## src/rtl/pipe_stage_hs.sv

```systemverilog
// rtl/pipe_stage_hs.sv - elastic valid/ready pipeline register stage with flush and bubble-zeroed control
//
// Purpose: STAGES register slots in series between two pipeline stages.
// Beats advance whenever the slot ahead is empty or itself advancing, so
// bubbles collapse under backpressure. A full, flowing stage still passes
// one beat per cycle. The control field always reads zero for a bubble, so
// write enables never leak downstream.
//
// Ports:
//   clk        rising-edge clock
//   reset      asynchronous, active-high clear of all state
//   flush      synchronous kill of all slots and of the current input beat
//   in_valid   upstream offers a beat
//   in_ready   stage accepts a beat this cycle
//   in_ctrl    control field of the offered beat
//   in_data    data field of the offered beat
//   out_valid  output slot holds a live beat (masked by flush)
//   out_ready  downstream accepts this cycle
//   out_ctrl   control field of the output slot, zero when it is a bubble
//   out_data   data field of the output slot (holds when invalid)
//   count      number of valid slots

module pipe_stage_hs #(
  parameter  int CTRL_W = 4,
  parameter  int DATA_W = 101,
  parameter  int STAGES = 1,
  localparam int CNT_W  = $clog2(STAGES + 1)
) (
  input  logic              clk,
  input  logic              reset,
  input  logic              flush,
  input  logic              in_valid,
  output logic              in_ready,
  input  logic [CTRL_W-1:0] in_ctrl,
  input  logic [DATA_W-1:0] in_data,
  output logic              out_valid,
  input  logic              out_ready,
  output logic [CTRL_W-1:0] out_ctrl,
  output logic [DATA_W-1:0] out_data,
  output logic [CNT_W-1:0]  count
);

  logic [STAGES-1:0] v_q;
  logic [STAGES-1:0] v_nxt;
  logic [STAGES-1:0] take;
  logic [CTRL_W-1:0] ctrl_q   [STAGES];
  logic [CTRL_W-1:0] ctrl_nxt [STAGES];
  logic [DATA_W-1:0] data_q   [STAGES];
  logic [DATA_W-1:0] data_nxt [STAGES];
  logic [CNT_W-1:0]  count_q;
  logic [CNT_W-1:0]  count_nxt;

  // A slot may load when it is empty or when the slot ahead is also loading;
  // this ripples from the output side back to the input.
  always_comb begin
    take = '0;
    take[STAGES-1] = !v_q[STAGES-1] | out_ready;
    for (int i = STAGES - 2; i >= 0; i--) begin
      take[i] = !v_q[i] | take[i+1];
    end
  end

  always_comb begin
    v_nxt    = v_q;
    ctrl_nxt = ctrl_q;
    data_nxt = data_q;
    if (flush) begin
      // Data is deliberately held; only validity and control are killed.
      v_nxt = '0;
      for (int i = 0; i < STAGES; i++) begin
        ctrl_nxt[i] = '0;
      end
    end else begin
      if (take[0]) begin
        v_nxt[0]    = in_valid;
        ctrl_nxt[0] = in_valid ? in_ctrl : '0;
        data_nxt[0] = in_data;
      end
      for (int i = 1; i < STAGES; i++) begin
        if (take[i]) begin
          v_nxt[i]    = v_q[i-1];
          ctrl_nxt[i] = v_q[i-1] ? ctrl_q[i-1] : '0;
          data_nxt[i] = data_q[i-1];
        end
      end
    end
    // Occupancy is registered with the valid bits so count has no comb path.
    count_nxt = '0;
    for (int i = 0; i < STAGES; i++) begin
      count_nxt = count_nxt + CNT_W'(v_nxt[i]);
    end
  end

  always_ff @(posedge clk or posedge reset) begin
    if (reset) begin
      v_q     <= '0;
      count_q <= '0;
      for (int i = 0; i < STAGES; i++) begin
        ctrl_q[i] <= '0;
        data_q[i] <= '0;
      end
    end else begin
      v_q      <= v_nxt;
      ctrl_q   <= ctrl_nxt;
      data_q   <= data_nxt;
      count_q  <= count_nxt;
    end
  end

  // Flush always accepts (and drops) the offered beat and hides the output beat.
  assign in_ready  = take[0] | flush;
  assign out_valid = v_q[STAGES-1] & !flush;
  assign out_ctrl  = v_q[STAGES-1] ? ctrl_q[STAGES-1] : '0;
  assign out_data  = data_q[STAGES-1];
  assign count     = count_q;

endmodule

```

## config.mk

```make
export PLATFORM = ihp-sg13g2
export DESIGN_NAME = pipe_stage_hs
export DESIGN_NICKNAME = d
export VERILOG_FILES = /design/src/rtl/pipe_stage_hs.sv
export SDC_FILE = /design/constraint.sdc
export NUM_CORES = 1
export LEC_CHECK = 0
export BUFFER_PORTS_ARGS = -buffer_cell sg13g2_buf_2
export CAP_MARGIN = 20
export CORE_UTILIZATION = 51
export DETAILED_ROUTE_END_ITERATION = 8
export PLACE_DENSITY = 0.88
export SLEW_MARGIN = 25
export SYNTH_ARGS = -nofsm -noshare
export SYNTH_HDL_FRONTEND = slang
export SYNTH_SLANG_ARGS = --single-unit
```

## constraint.sdc

```tcl
create_clock -name clk -period 6.6 [get_ports clk]
set_clock_uncertainty 0.1 [all_clocks]
set_input_delay 0.66 -clock clk [delete_from_list [all_inputs] [get_ports clk]]
set_output_delay 0.66 -clock clk [all_outputs]
set_load 0.01 [all_outputs]
```

== Yosys cells after proc, flatten, opt, wreduce, memory -nomap -nowiden ==
Index checks and enable logic that the tools add are counted.
W data, S select, Z words.
Operators by class
  mux-type cells: 6
  bitwise operators: 4
  reduce and logical (&&, ||, !) cells: 4
Operators by type and width (number)
  $mux W4: 4
  $logic_not A1 Y1: 2
  $mux W1: 2
  $or A1 B1 Y1: 2
  $reduce_and A2 Y1: 1
  $reduce_bool A2 Y1: 1
  $and A1 B1 Y1: 1
  $not A1 Y1: 1
Storage, ports and cells
  flip-flop bits (word level): 106
  input port bits: 110
  output and inout port bits: 108
  logic and storage cells: 17

== Depth between registers and ports, before layout ==
Gate-level depths: netlist of run 1.
  depth in word-level cells: 4
  depth in mapped cells: 5
  mapped depth without buffers: 3

== Worst setup path before layout of run 1 ==
No wires, ideal clock.
  path type: input to output
  start point: in flush
  end point: out in_ready
  data arrival time: 0.872 ns
  required time: 5.840 ns
  path slack: 4.968 ns
  stages on the path: 2
  path through: nor2b_1 > nand2b_1
On the way
  word-level cells in the longest chain between the ends: 1
Ends and longest elaborated chain
  start: declaration: line 31  | input logic flush,
  $or A1 B1 Y1: line 111  | assign in_ready = take[0] | flush;
  end: declaration: line 33  | output logic in_ready,
No other way between the ends.

== Worst setup path after layout of run 1 ==
  start point: in out_ready
  end point: reg data_q (netlist bit out_data[91])
On the way
  word-level cells in the longest chain between the ends: 2
Ends and longest elaborated chain
  start: declaration: line 37  | input logic out_ready,
  $or A1 B1 Y1: line 57  | take[STAGES-1] = !v_q[STAGES-1] | out_ready;
  $reduce_and A2 Y1 (no line)
  end signal: assignment: line 105  | data_q <= data_nxt;
  end: declaration: line 48  | logic [DATA_W-1:0] data_q [STAGES];
No other way between the ends.
A chain may end at the register's enable or synchronous reset.

==> metrics.md, run 1 <==
| Metric | Value |
|---|---|
| Initial antenna violation count | `0` |
| Largest cells by area after synthesis | `dfrbpq_1 67%, mux2_1 24%, buf_16 5.9%` |
| Via Count | `2,758` |
| Port Buffer Count | `217` |
| # setup viols final | `0` |
| Max VDD drop | `1.51 mV` |
| CP Launch Type | `input port` |
| Highest Clock Rate | `528 MHz` |
| Warning count from the yosys run | `1` |
| Crit path required time | `6710 ps` |
| Hold crit path type | `reg -> reg` |
| Commonest cells after routing, fill and taps aside | `217 x buf_2, 106 x dfrbpq_1, 101 x mux2_1` |
| Starting Density | `0.520` |
| Vias in the first global route | `3,121` |
| Kind of critical path | `in -> reg` |
| Largest net degree at the start of global routing | `17` |
| Max incr delay on CP | `240 ps` |
| Syn-to-layout area delta | `28.0%` |
| Cell mode on critical path | `buf_1` |
| Global-route wire length before repair | `22,700 um` |
| Status | `complete, but fails checks` |
| DRC Markers | `0` |
| Post-CTS Setup Bufs | `0` |
| Setup TNS | `0 ps` |
| Actual slew at the worst max-slew pin | `235 ps` |
| Max_slew headroom | `0.906` |
| Crit-path cells | `buf_2, nor2b_2, nor2_2, buf_1, buf_1, buf_1, buf_1, mux2_1` |
| Synthesized Nets | `352` |
| Critical Path AT | `2010 ps` |
| Max-fanout violation count | `1` |
| Slowest cell on crit path | `buf_1` |
| Max FO, Critical Path | `8` |
| Depth of the CTS H-tree | `4` |
| Clock root cell | `buf_4` |
| Diode count | `0` |
| R2r endpoint | `out_data[91]` |
| Clock Tree Buf Depth | `2` |
| R2r setup slk | `between 4000 and 5000 ps` |
| Clock Latency Late Sink | `330 ps` |
| Utilization after layout | `0.666` |
| Sequential fraction of the synthesis area | `0.674` |
| Core area | `14,800 um2` |
| Die footprint | `around 25,000 um2` |
| Wire per inst | `31.7 um` |
| Final cycle utilization of the critical path | `0.287` |
| #FFs+latches synth | `106` |
| Resized Gates After CTS | `0` |
| DP Cell Count | `between 400 and 500` |
| Dpl hpwl | `13,400 um` |
| Leakage | `0.390 uW` |
| Die Span Y | `roughly 160 um` |
| WL Metal4 | `200 um` |
| Crit. End Element | `flop` |
| Routed wire length | `about 16,000 um` |
| Hold Crit Depth | `2` |
| R2R depth | `7` |
| Layout Nets | `approximately 610` |
| CTS clk-pin slew, worst paths | `40 ps` |
| TAP cells | `0` |
| Top delay family on crit path | `buffers and inverters` |
| CP bufs+invs | `5` |
| Post-route minimum period | `1900 ps` |
| Mean Syn Cell Area | `31.8 um2` |
| Most common cell after layout, fill and taps aside | `buf_2` |
| Gp weighted congestion | `0.574` |
| CTS buffer count | `17` |
| Final ANT Viol Nets | `0` |
| Hold buffers post-CTS | `0` |
| Routed length on Metal3 | `7140 um` |
| Initial DRC Count | `83` |
| Power Density | `150 nW/um2` |
| Post-Layout Cell Count | `503` |
| RSZ-0062 raised after global routing | `false` |
| Failing checks | `max-fanout violations` |
| Cell taking the most area after synthesis | `dfrbpq_1` |
| Io pins | `218` |
| Pre-Repair DR Iteration Count | `4` |
| CTS tree | `done` |
| GR Util All Layers | `0.0836` |
| Max_cap viols | `0` |
| Synth Cell Area | `between 7000 and 8000 um2` |
| Share of cells above drive strength 1 | `0.469` |
| Synth top area share | `0.674` |
| Max Transition Viols Final | `0` |
| Synth cell types | `13` |
| Die W | `between 150 and 200 um` |
| # rows | `32` |
| Synth Instances | `between 200 and 250` |
| Final hold vios | `0` |
| Vias per std cell | `around 5.5` |
| Hold_sp | `ctrl_q[2]` |
| Metal2 Routed Length | `8620 um` |
| Total grt overflow | `0` |
| Clock sinks | `106` |
| FF-to-FF Start | `count` |
| Min-Delay Endpoint | `ctrl_q[2]` |
==> registers in the layout, summed over array words and instances, names as in the netlist <==
| register | flops |
|---|---|
| count | 1 |
| ctrl_q | 4 |
| out_data | 101 |
==> synthesized netlist by cell type <==
master and n:
nor2b_2 1, a21oi_1 5, inv_1 2, buf_16 10, nor2b_1 1, mux2_1 101, nor2_2 1, nand2_1 4
nand2b_1 2, nand3_1 4, and2_1 4, buf_4 1, dfrbpq_1 106
==> cell type report <==
class | count | area (um2)
Multi-Input combinational cell | 123 | 2030
Inverter | 2 | 10.9
Timing Repair Buffer | 249 | 2200
Fill cell | 665 | 4950
Clock buffer | 17 | 392
Sequential cell | 106 | 5190
Clock inverter | 6 | 32.7
==> logic make-up (layout without fill, tap and decap cells) <==
logic type      after synthesis  in the layout  share of synthesized area
compound gates                5              5                    0.00589
buf+inv                      13            274                     0.0622
flops                       106            106                      0.674
mux                         101            101                      0.238
simple gates                 17             17                     0.0198
==> worst min-delay path, delay by kind of cell (launching register included) <==
kind,cells,cell delay (ps)
flip-flops,1,180
AO/OA/AOI/OAI,1,50
AND/OR/NAND/NOR,1,40
==> stage by stage <==
step           instance area, um2  total power (uW)  setup WS (ps)  hold slack, ps
2_1_floorplan                7700              1070           3810             165
3_3_place_gp                 9430              1150           4470             192
3_5_place_dp                 9430              1160           4350             192
4_1_cts                      9860              1490           4700             202
5_1_grt                      9860              1530           4600             220
6_report                     9860              1480           4700             203
==> per-layer routing <==
| layer | GRT usage | part of all wire | up-vias |
|---|---|---|---|
| Metal2 | 0.208 | 0.54 | 1272 |
| Metal1 | - | - | 1453 |
| Metal3 | 0.134 | 0.45 | 33 |
| Metal5 | 0 | 0 | - |
| Metal4 | 0 | 0.013 | 0 |
==> power breakdown <==
part / switching (uW) / internal, uW
Sequential: 26.0 / 944
Combinational: 74.6 / 103
Clock: 148 / 185
==> how the worst max path moves through the flow <==
stage                     startpoint      endpoint  slack (ps)  cells after the start
after detailed placement   out_ready  out_data[91]        4350                      8
after global placement     out_ready  out_data[25]        4470                      8
after CTS                  out_ready  out_data[91]        4700                      8
final                      out_ready  out_data[91]        4700                      8
after floorplan                reset         count        3810                      1
after global routing       out_ready  out_data[91]        4600                      8
No activity file was read; power rests on OpenSTA's default activity.
==> inputs of run 2 (changes only) <==
--- a/config.mk
+++ b/config.mk
@@ -7,9 +7,9 @@
 export LEC_CHECK = 0
 export BUFFER_PORTS_ARGS = -buffer_cell sg13g2_buf_2
 export CAP_MARGIN = 20
-export CORE_UTILIZATION = 51
+export CORE_UTILIZATION = 47
 export DETAILED_ROUTE_END_ITERATION = 8
-export PLACE_DENSITY = 0.88
+export PLACE_DENSITY = 0.82
 export SLEW_MARGIN = 25
 export SYNTH_ARGS = -nofsm -noshare
 export SYNTH_HDL_FRONTEND = slang
==> constraint.sdc (replaced) <==
create_clock -name clk -period 1.92 [get_ports clk]
set_clock_uncertainty 0.1 [all_clocks]
set_input_delay 0.192 -clock clk [delete_from_list [all_inputs] [get_ports clk]]
set_output_delay 0.192 -clock clk [all_outputs]
set_load 0.01 [all_outputs]
==> metrics.md, run 2 (synthesis gave the netlist of run 1 again) <==
| Metric | Value |
|---|---|
| DRC Markers | `0` |
| Commonest cells after routing, fill and taps aside | `222 x buf_2, 111 x dlygate4sd3_1, 106 x dfrbpq_1` |
| Crit-path cells | `nor2b_2, nor2_2, buf_4, buf_2, buf_1, buf_1, mux2_1` |
| Final hold vios | `0` |
| Vias per std cell | `5.36` |
| Die W | `163 um` |
| Max FO, Critical Path | `8` |
| Final cycle utilization of the critical path | `0.786` |
| Max incr delay on CP | `240 ps` |
| Post-route minimum period | `1510 ps` |
| Pre-Repair DR Iteration Count | `4` |
| Dpl hpwl | `13,600 um` |
| Power Density | `447 nW/um2` |
| Syn-to-layout area delta | `52.5%` |
| Die Span Y | `163 um` |
| Hold WS | `between 20 and 30 ps` |
| # rows | `33` |
| Post-Layout Cell Count | `621` |
| Critical Path AT | `around 1600 ps` |
| FF-to-FF Start | `count` |
| Port Buffer Count | `217` |
| Hold crit path type | `in -> reg` |
| Slowest cell on crit path | `dfrbpq_1` |
| Starting Density | `0.484` |
| Largest net degree at the start of global routing | `17` |
| Total grt overflow | `0` |
| Clock root cell | `buf_4` |
| Depth of the CTS H-tree | `4` |
| DP Cell Count | `487` |
| Worst setup path startpoint | `count` |
| R2R depth | `7` |
| Final ANT Viol Nets | `0` |
| Clock Latency Late Sink | `about 330 ps` |
| Die footprint | `26,600 um2` |
| CTS clk-pin slew, worst paths | `around 40 ps` |
| Most common cell after layout, fill and taps aside | `buf_2` |
| CTS buffer count | `17` |
| Max VDD drop | `7.43 mV` |
| Max-fanout violation count | `1` |
| Max_cap viols | `0` |
| Status | `complete, but fails checks` |
| Resized Gates After CTS | `0` |
| Setup TNS | `0 ps` |
| TAP cells | `0` |
| Highest Clock Rate | `663 MHz` |
| Failing checks | `max-fanout violations` |
| Routed wire length | `around 20,000 um` |
| Leakage | `0.392 uW` |
| Max FFs per register | `101` |
| Metal2 Routed Length | `11,800 um` |
| Max Transition Viols Final | `0` |
| Vias in the first global route | `~3,600` |
| Actual slew at the worst max-slew pin | `232 ps` |
| Gp weighted congestion | `0.569` |
| Fillers | `581` |
| Share of cells above drive strength 1 | `0.393` |
| Setup slack after layout | `412 ps` |
| Kind of critical path | `reg -> reg` |
| RSZ-0062 raised after global routing | `false` |
| Initial DRC Count | `120` |
| CP Launch Type | `flop` |
| Via Count | `roughly 3,300` |
| Wire per inst | `31.6 um` |
| Critical Path Sink | `out_data[64]` |
| Io pins | `218` |
| CTS tree | `done` |
| Layout Nets | `727` |
| Diode count | `0` |
| Initial antenna violation count | `0` |
| Clock Tree Buf Depth | `2` |
| Max_slew headroom | `0.907` |
| Crit. End Element | `flop` |
| GR Util All Layers | `0.0978` |
| Pre-CTS WS | `402 ps` |
| Utilization after layout | `0.738` |
| # setup viols final | `0` |
| Global-route wire length before repair | `28,400 um` |
| Core area | `approximately 16,000 um2` |
| WL Metal4 | `274 um` |
| R2r endpoint | `out_data[64]` |
| Crit path required time | `2040 ps` |
| Cell mode on critical path | `buf_1` |
| Clock sinks | `between 100 and 150` |
| Routed length on Metal3 | `7500 um` |
| R2r setup slk | `410 ps` |
==> run 2: changes by cell type in the layout (fill, tap and decap cells not counted) <==
cell / before / now
buf_4: 1 / 3
inv_1: 8 / 7
dlygate4sd3_1: 0 / 111
inv_2: 0 / 1
buf_2: 217 / 222
==> run 2: worst min-delay path by stage <==
stage | start | endpoint | slack [ps] | cells after the start
after floorplan | flush | count | 140 | 1
after global placement | ctrl_q[3] | ctrl_q[3] | 190 | 2
after detailed placement | ctrl_q[1] | ctrl_q[1] | 190 | 2
after CTS | in_data[63] | out_data[63] | -40 | 2
after global routing | out_ready | ctrl_q[1] | 10 | 4
final | out_ready | ctrl_q[2] | 30 | 4
==> run 2: layout make-up <==
type                            count  area, um2  area share
Sequential cell                   106       5190       0.442
Inverter                            2       12.7     0.00108
Clock inverter                      6       32.7     0.00278
Timing Repair Buffer              367       4090       0.348
Multi-Input combinational cell    123       2030       0.173
Clock buffer                       17        392      0.0334
==> run 2: per-stage QoR <==
step	total power (uW)	area, um2
4_1_cts	5260	11600
3_5_place_dp	3990	9510
3_3_place_gp	3970	9500
6_report	5250	11700
5_1_grt	5430	11700
2_1_floorplan	3680	7700
==> run 2: routing by layer <==
| layer | track usage | vias up | part of all wire |
|---|---|---|---|
| Metal3 | 0.135 | 60 | 0.38 |
| Metal4 | 0 | 0 | 0.014 |
| Metal5 | 0 | - | 0 |
| Metal1 | - | 1694 | - |
| Metal2 | 0.271 | 1576 | 0.60 |
==> run 2: repair_timing <==
| item | 4_1_cts | 5_1_grt |
|---|---|---|
| endpoints found under the hold margin | 106 | 8 |
| hold buffers | 103 | 8 |
| setup buffers | 0 | 0 |
==> run 2: worst max-delay path, delay by kind of cell, from the launching register on <==
family	cells	cell delay, ps
buffers and inverters	4	580
DFF	1	240
muxes	1	150
and+or+nand+nor	2	330
==> run 2: power by group <==
part	switching, uW	internal [uW]
Sequential	93.8	3250
Clock	496	637
Combinational	294	482
==> inputs of run 3 (changes only) <==
==> constraint.sdc (replaced) <==
create_clock -name clk -period 1.43 [get_ports clk]
set_clock_uncertainty 0.1 [all_clocks]
set_input_delay 0.143 -clock clk [delete_from_list [all_inputs] [get_ports clk]]
set_output_delay 0.143 -clock clk [all_outputs]
set_load 0.01 [all_outputs]
==> metrics.md, run 3 (synthesis gave the netlist of run 1 again) <==
| Metric | Value |
|---|---|
| Syn-to-layout area delta | `53.3%` |
| DP Cell Count | `around 490` |
| Max_cap viols | `0` |
| # setup viols final | `0` |
| CTS buffer count | `17` |
| Clock sinks | `roughly 110` |
| Initial antenna violation count | `0` |
| Clock root cell | `buf_4` |
| Clock Latency Late Sink | `330 ps` |
| Largest net degree at the start of global routing | `17` |
| Diode count | `0` |
| Die footprint | `~27,000 um2` |
| Port Buffer Count | `roughly 220` |
| GR Util All Layers | `0.0973` |
| CTS clk-pin slew, worst paths | `around 40 ps` |
| Final hold vios | `0` |
| Max_slew headroom | `0.910` |
| Layout Nets | `between 700 and 800` |
| Post-Layout Cell Count | `621` |
| Depth of the CTS H-tree | `4` |
| Max Transition Viols Final | `0` |
| Die W | `163 um` |
| FF-to-FF Start | `count` |
| Clock Tree Buf Depth | `2` |
| Crit. End Element | `flop` |
| Actual slew at the worst max-slew pin | `226 ps` |
| Dpl hpwl | `13,600 um` |
| Power Density | `~600 nW/um2` |
| Crit path required time | `1540 ps` |
| RSZ-0062 raised after global routing | `false` |
| TAP cells | `0` |
| Initial DRC Count | `229` |
| Register area | `5190 um2` |
| Share of cells above drive strength 1 | `0.406` |
| Vias per std cell | `5.44` |
| Vias in the first global route | `~3,700` |
| Most common cell after layout, fill and taps aside | `buf_2` |
| # rows | `33` |
| Die Span Y | `163 um` |
| R2R depth | `5` |
| Routed wire length | `between 15,000 and 20,000 um` |
| Resized Gates After CTS | `0` |
| Worst setup path startpoint | `count` |
| Setup TNS | `0 ps` |
| CP Launch Type | `flop` |
| R2r setup slk | `160 ps` |
| Critical Path Sink | `out_data[21]` |
| Commonest cells after routing, fill and taps aside | `227 x buf_2, 112 x dlygate4sd3_1, 106 x dfrbpq_1` |
| Kind of critical path | `reg -> reg` |
| Total grt overflow | `0` |
| Global-route wire length before repair | `28,400 um` |
| Wire per inst | `31.3 um` |
| Max FFs per register | `101` |
| Status | `complete, but fails checks` |
| Fillers | `606` |
| Max FO, Critical Path | `8` |
| Core area | `15,900 um2` |
| Post-route minimum period | `around 1300 ps` |
| Final cycle utilization of the critical path | `0.890` |
| Pre-Repair DR Iteration Count | `4` |
| R2r endpoint | `out_data[21]` |
| Hold crit path type | `in -> async` |
| Critical Path AT | `approximately 1400 ps` |
| Leakage | `0.383 uW` |
| Final ANT Viol Nets | `0` |
| Multi-input logic area | `around 2000 um2` |
| Via Count | `3,376` |
| CTS tree | `done` |
| Gp weighted congestion | `0.572` |
| Io pins | `218` |
| Max-fanout violation count | `1` |
| DRC Markers | `0` |
| Failing checks | `max-fanout violations` |
| Highest Clock Rate | `786 MHz` |
| Starting Density | `0.484` |
| Max VDD drop | `~9.7 mV` |
## run 3: routing by layer
metal,part of all wire,routed length [um],global-route usage,vias to the layer above
Metal5,0,0,0,-
Metal4,0.016,306,0.00138,0
Metal3,0.39,7630,0.138,64
Metal2,0.59,11500,0.264,1617
Metal1,-,-,-,1695
## run 3: worst min path at each step
stage                start            to  slack [ps]
2_1_floorplan        flush         count         100
3_3_place_gp     ctrl_q[1]     ctrl_q[1]         190
3_5_place_dp     ctrl_q[1]     ctrl_q[1]         190
4_1_cts        in_data[81]  out_data[81]         -90
5_1_grt              reset  out_data[42]          50
6_report             reset  out_data[42]          70
## run 3: metrics by stage
stage,util,cell area (um2),total power (uW),hold slack (ps),worst slack [ps]
floorplan,-,7700,4950,95.7,51.4
global placement,0.600,9550,5340,185,218
detailed placement,0.600,9550,5370,187,152
CTS,0.732,11700,7100,-94.7,152
global route,0.741,11800,7320,52.4,58.2
finish,0.741,11800,7090,71.2,158
## run 3: what timing repair did
item,CTS,global route
endpoints found under the hold margin,106,11
hold buffers,103,9
setup buffers,0,0
## run 3: cell type report
class | instances | area share
Clock inverter | 6 | 0.00277
Timing Repair Buffer | 367 | 0.351
Inverter | 2 | 0.00108
Sequential cell | 106 | 0.440
Multi-Input combinational cell | 123 | 0.172
Clock buffer | 17 | 0.0332
## run 3: critical path, stage by stage, from the launching register on
cell and delay, ps:
dfrbpq_1 230, nor2b_2 140, nor2_2 110, buf_4 150
buf_1 210, mux2_1 210
## run 3: report_power, final
group	internal, uW	switching (uW)
clock network	856	691
registers	4360	125
logic	656	401
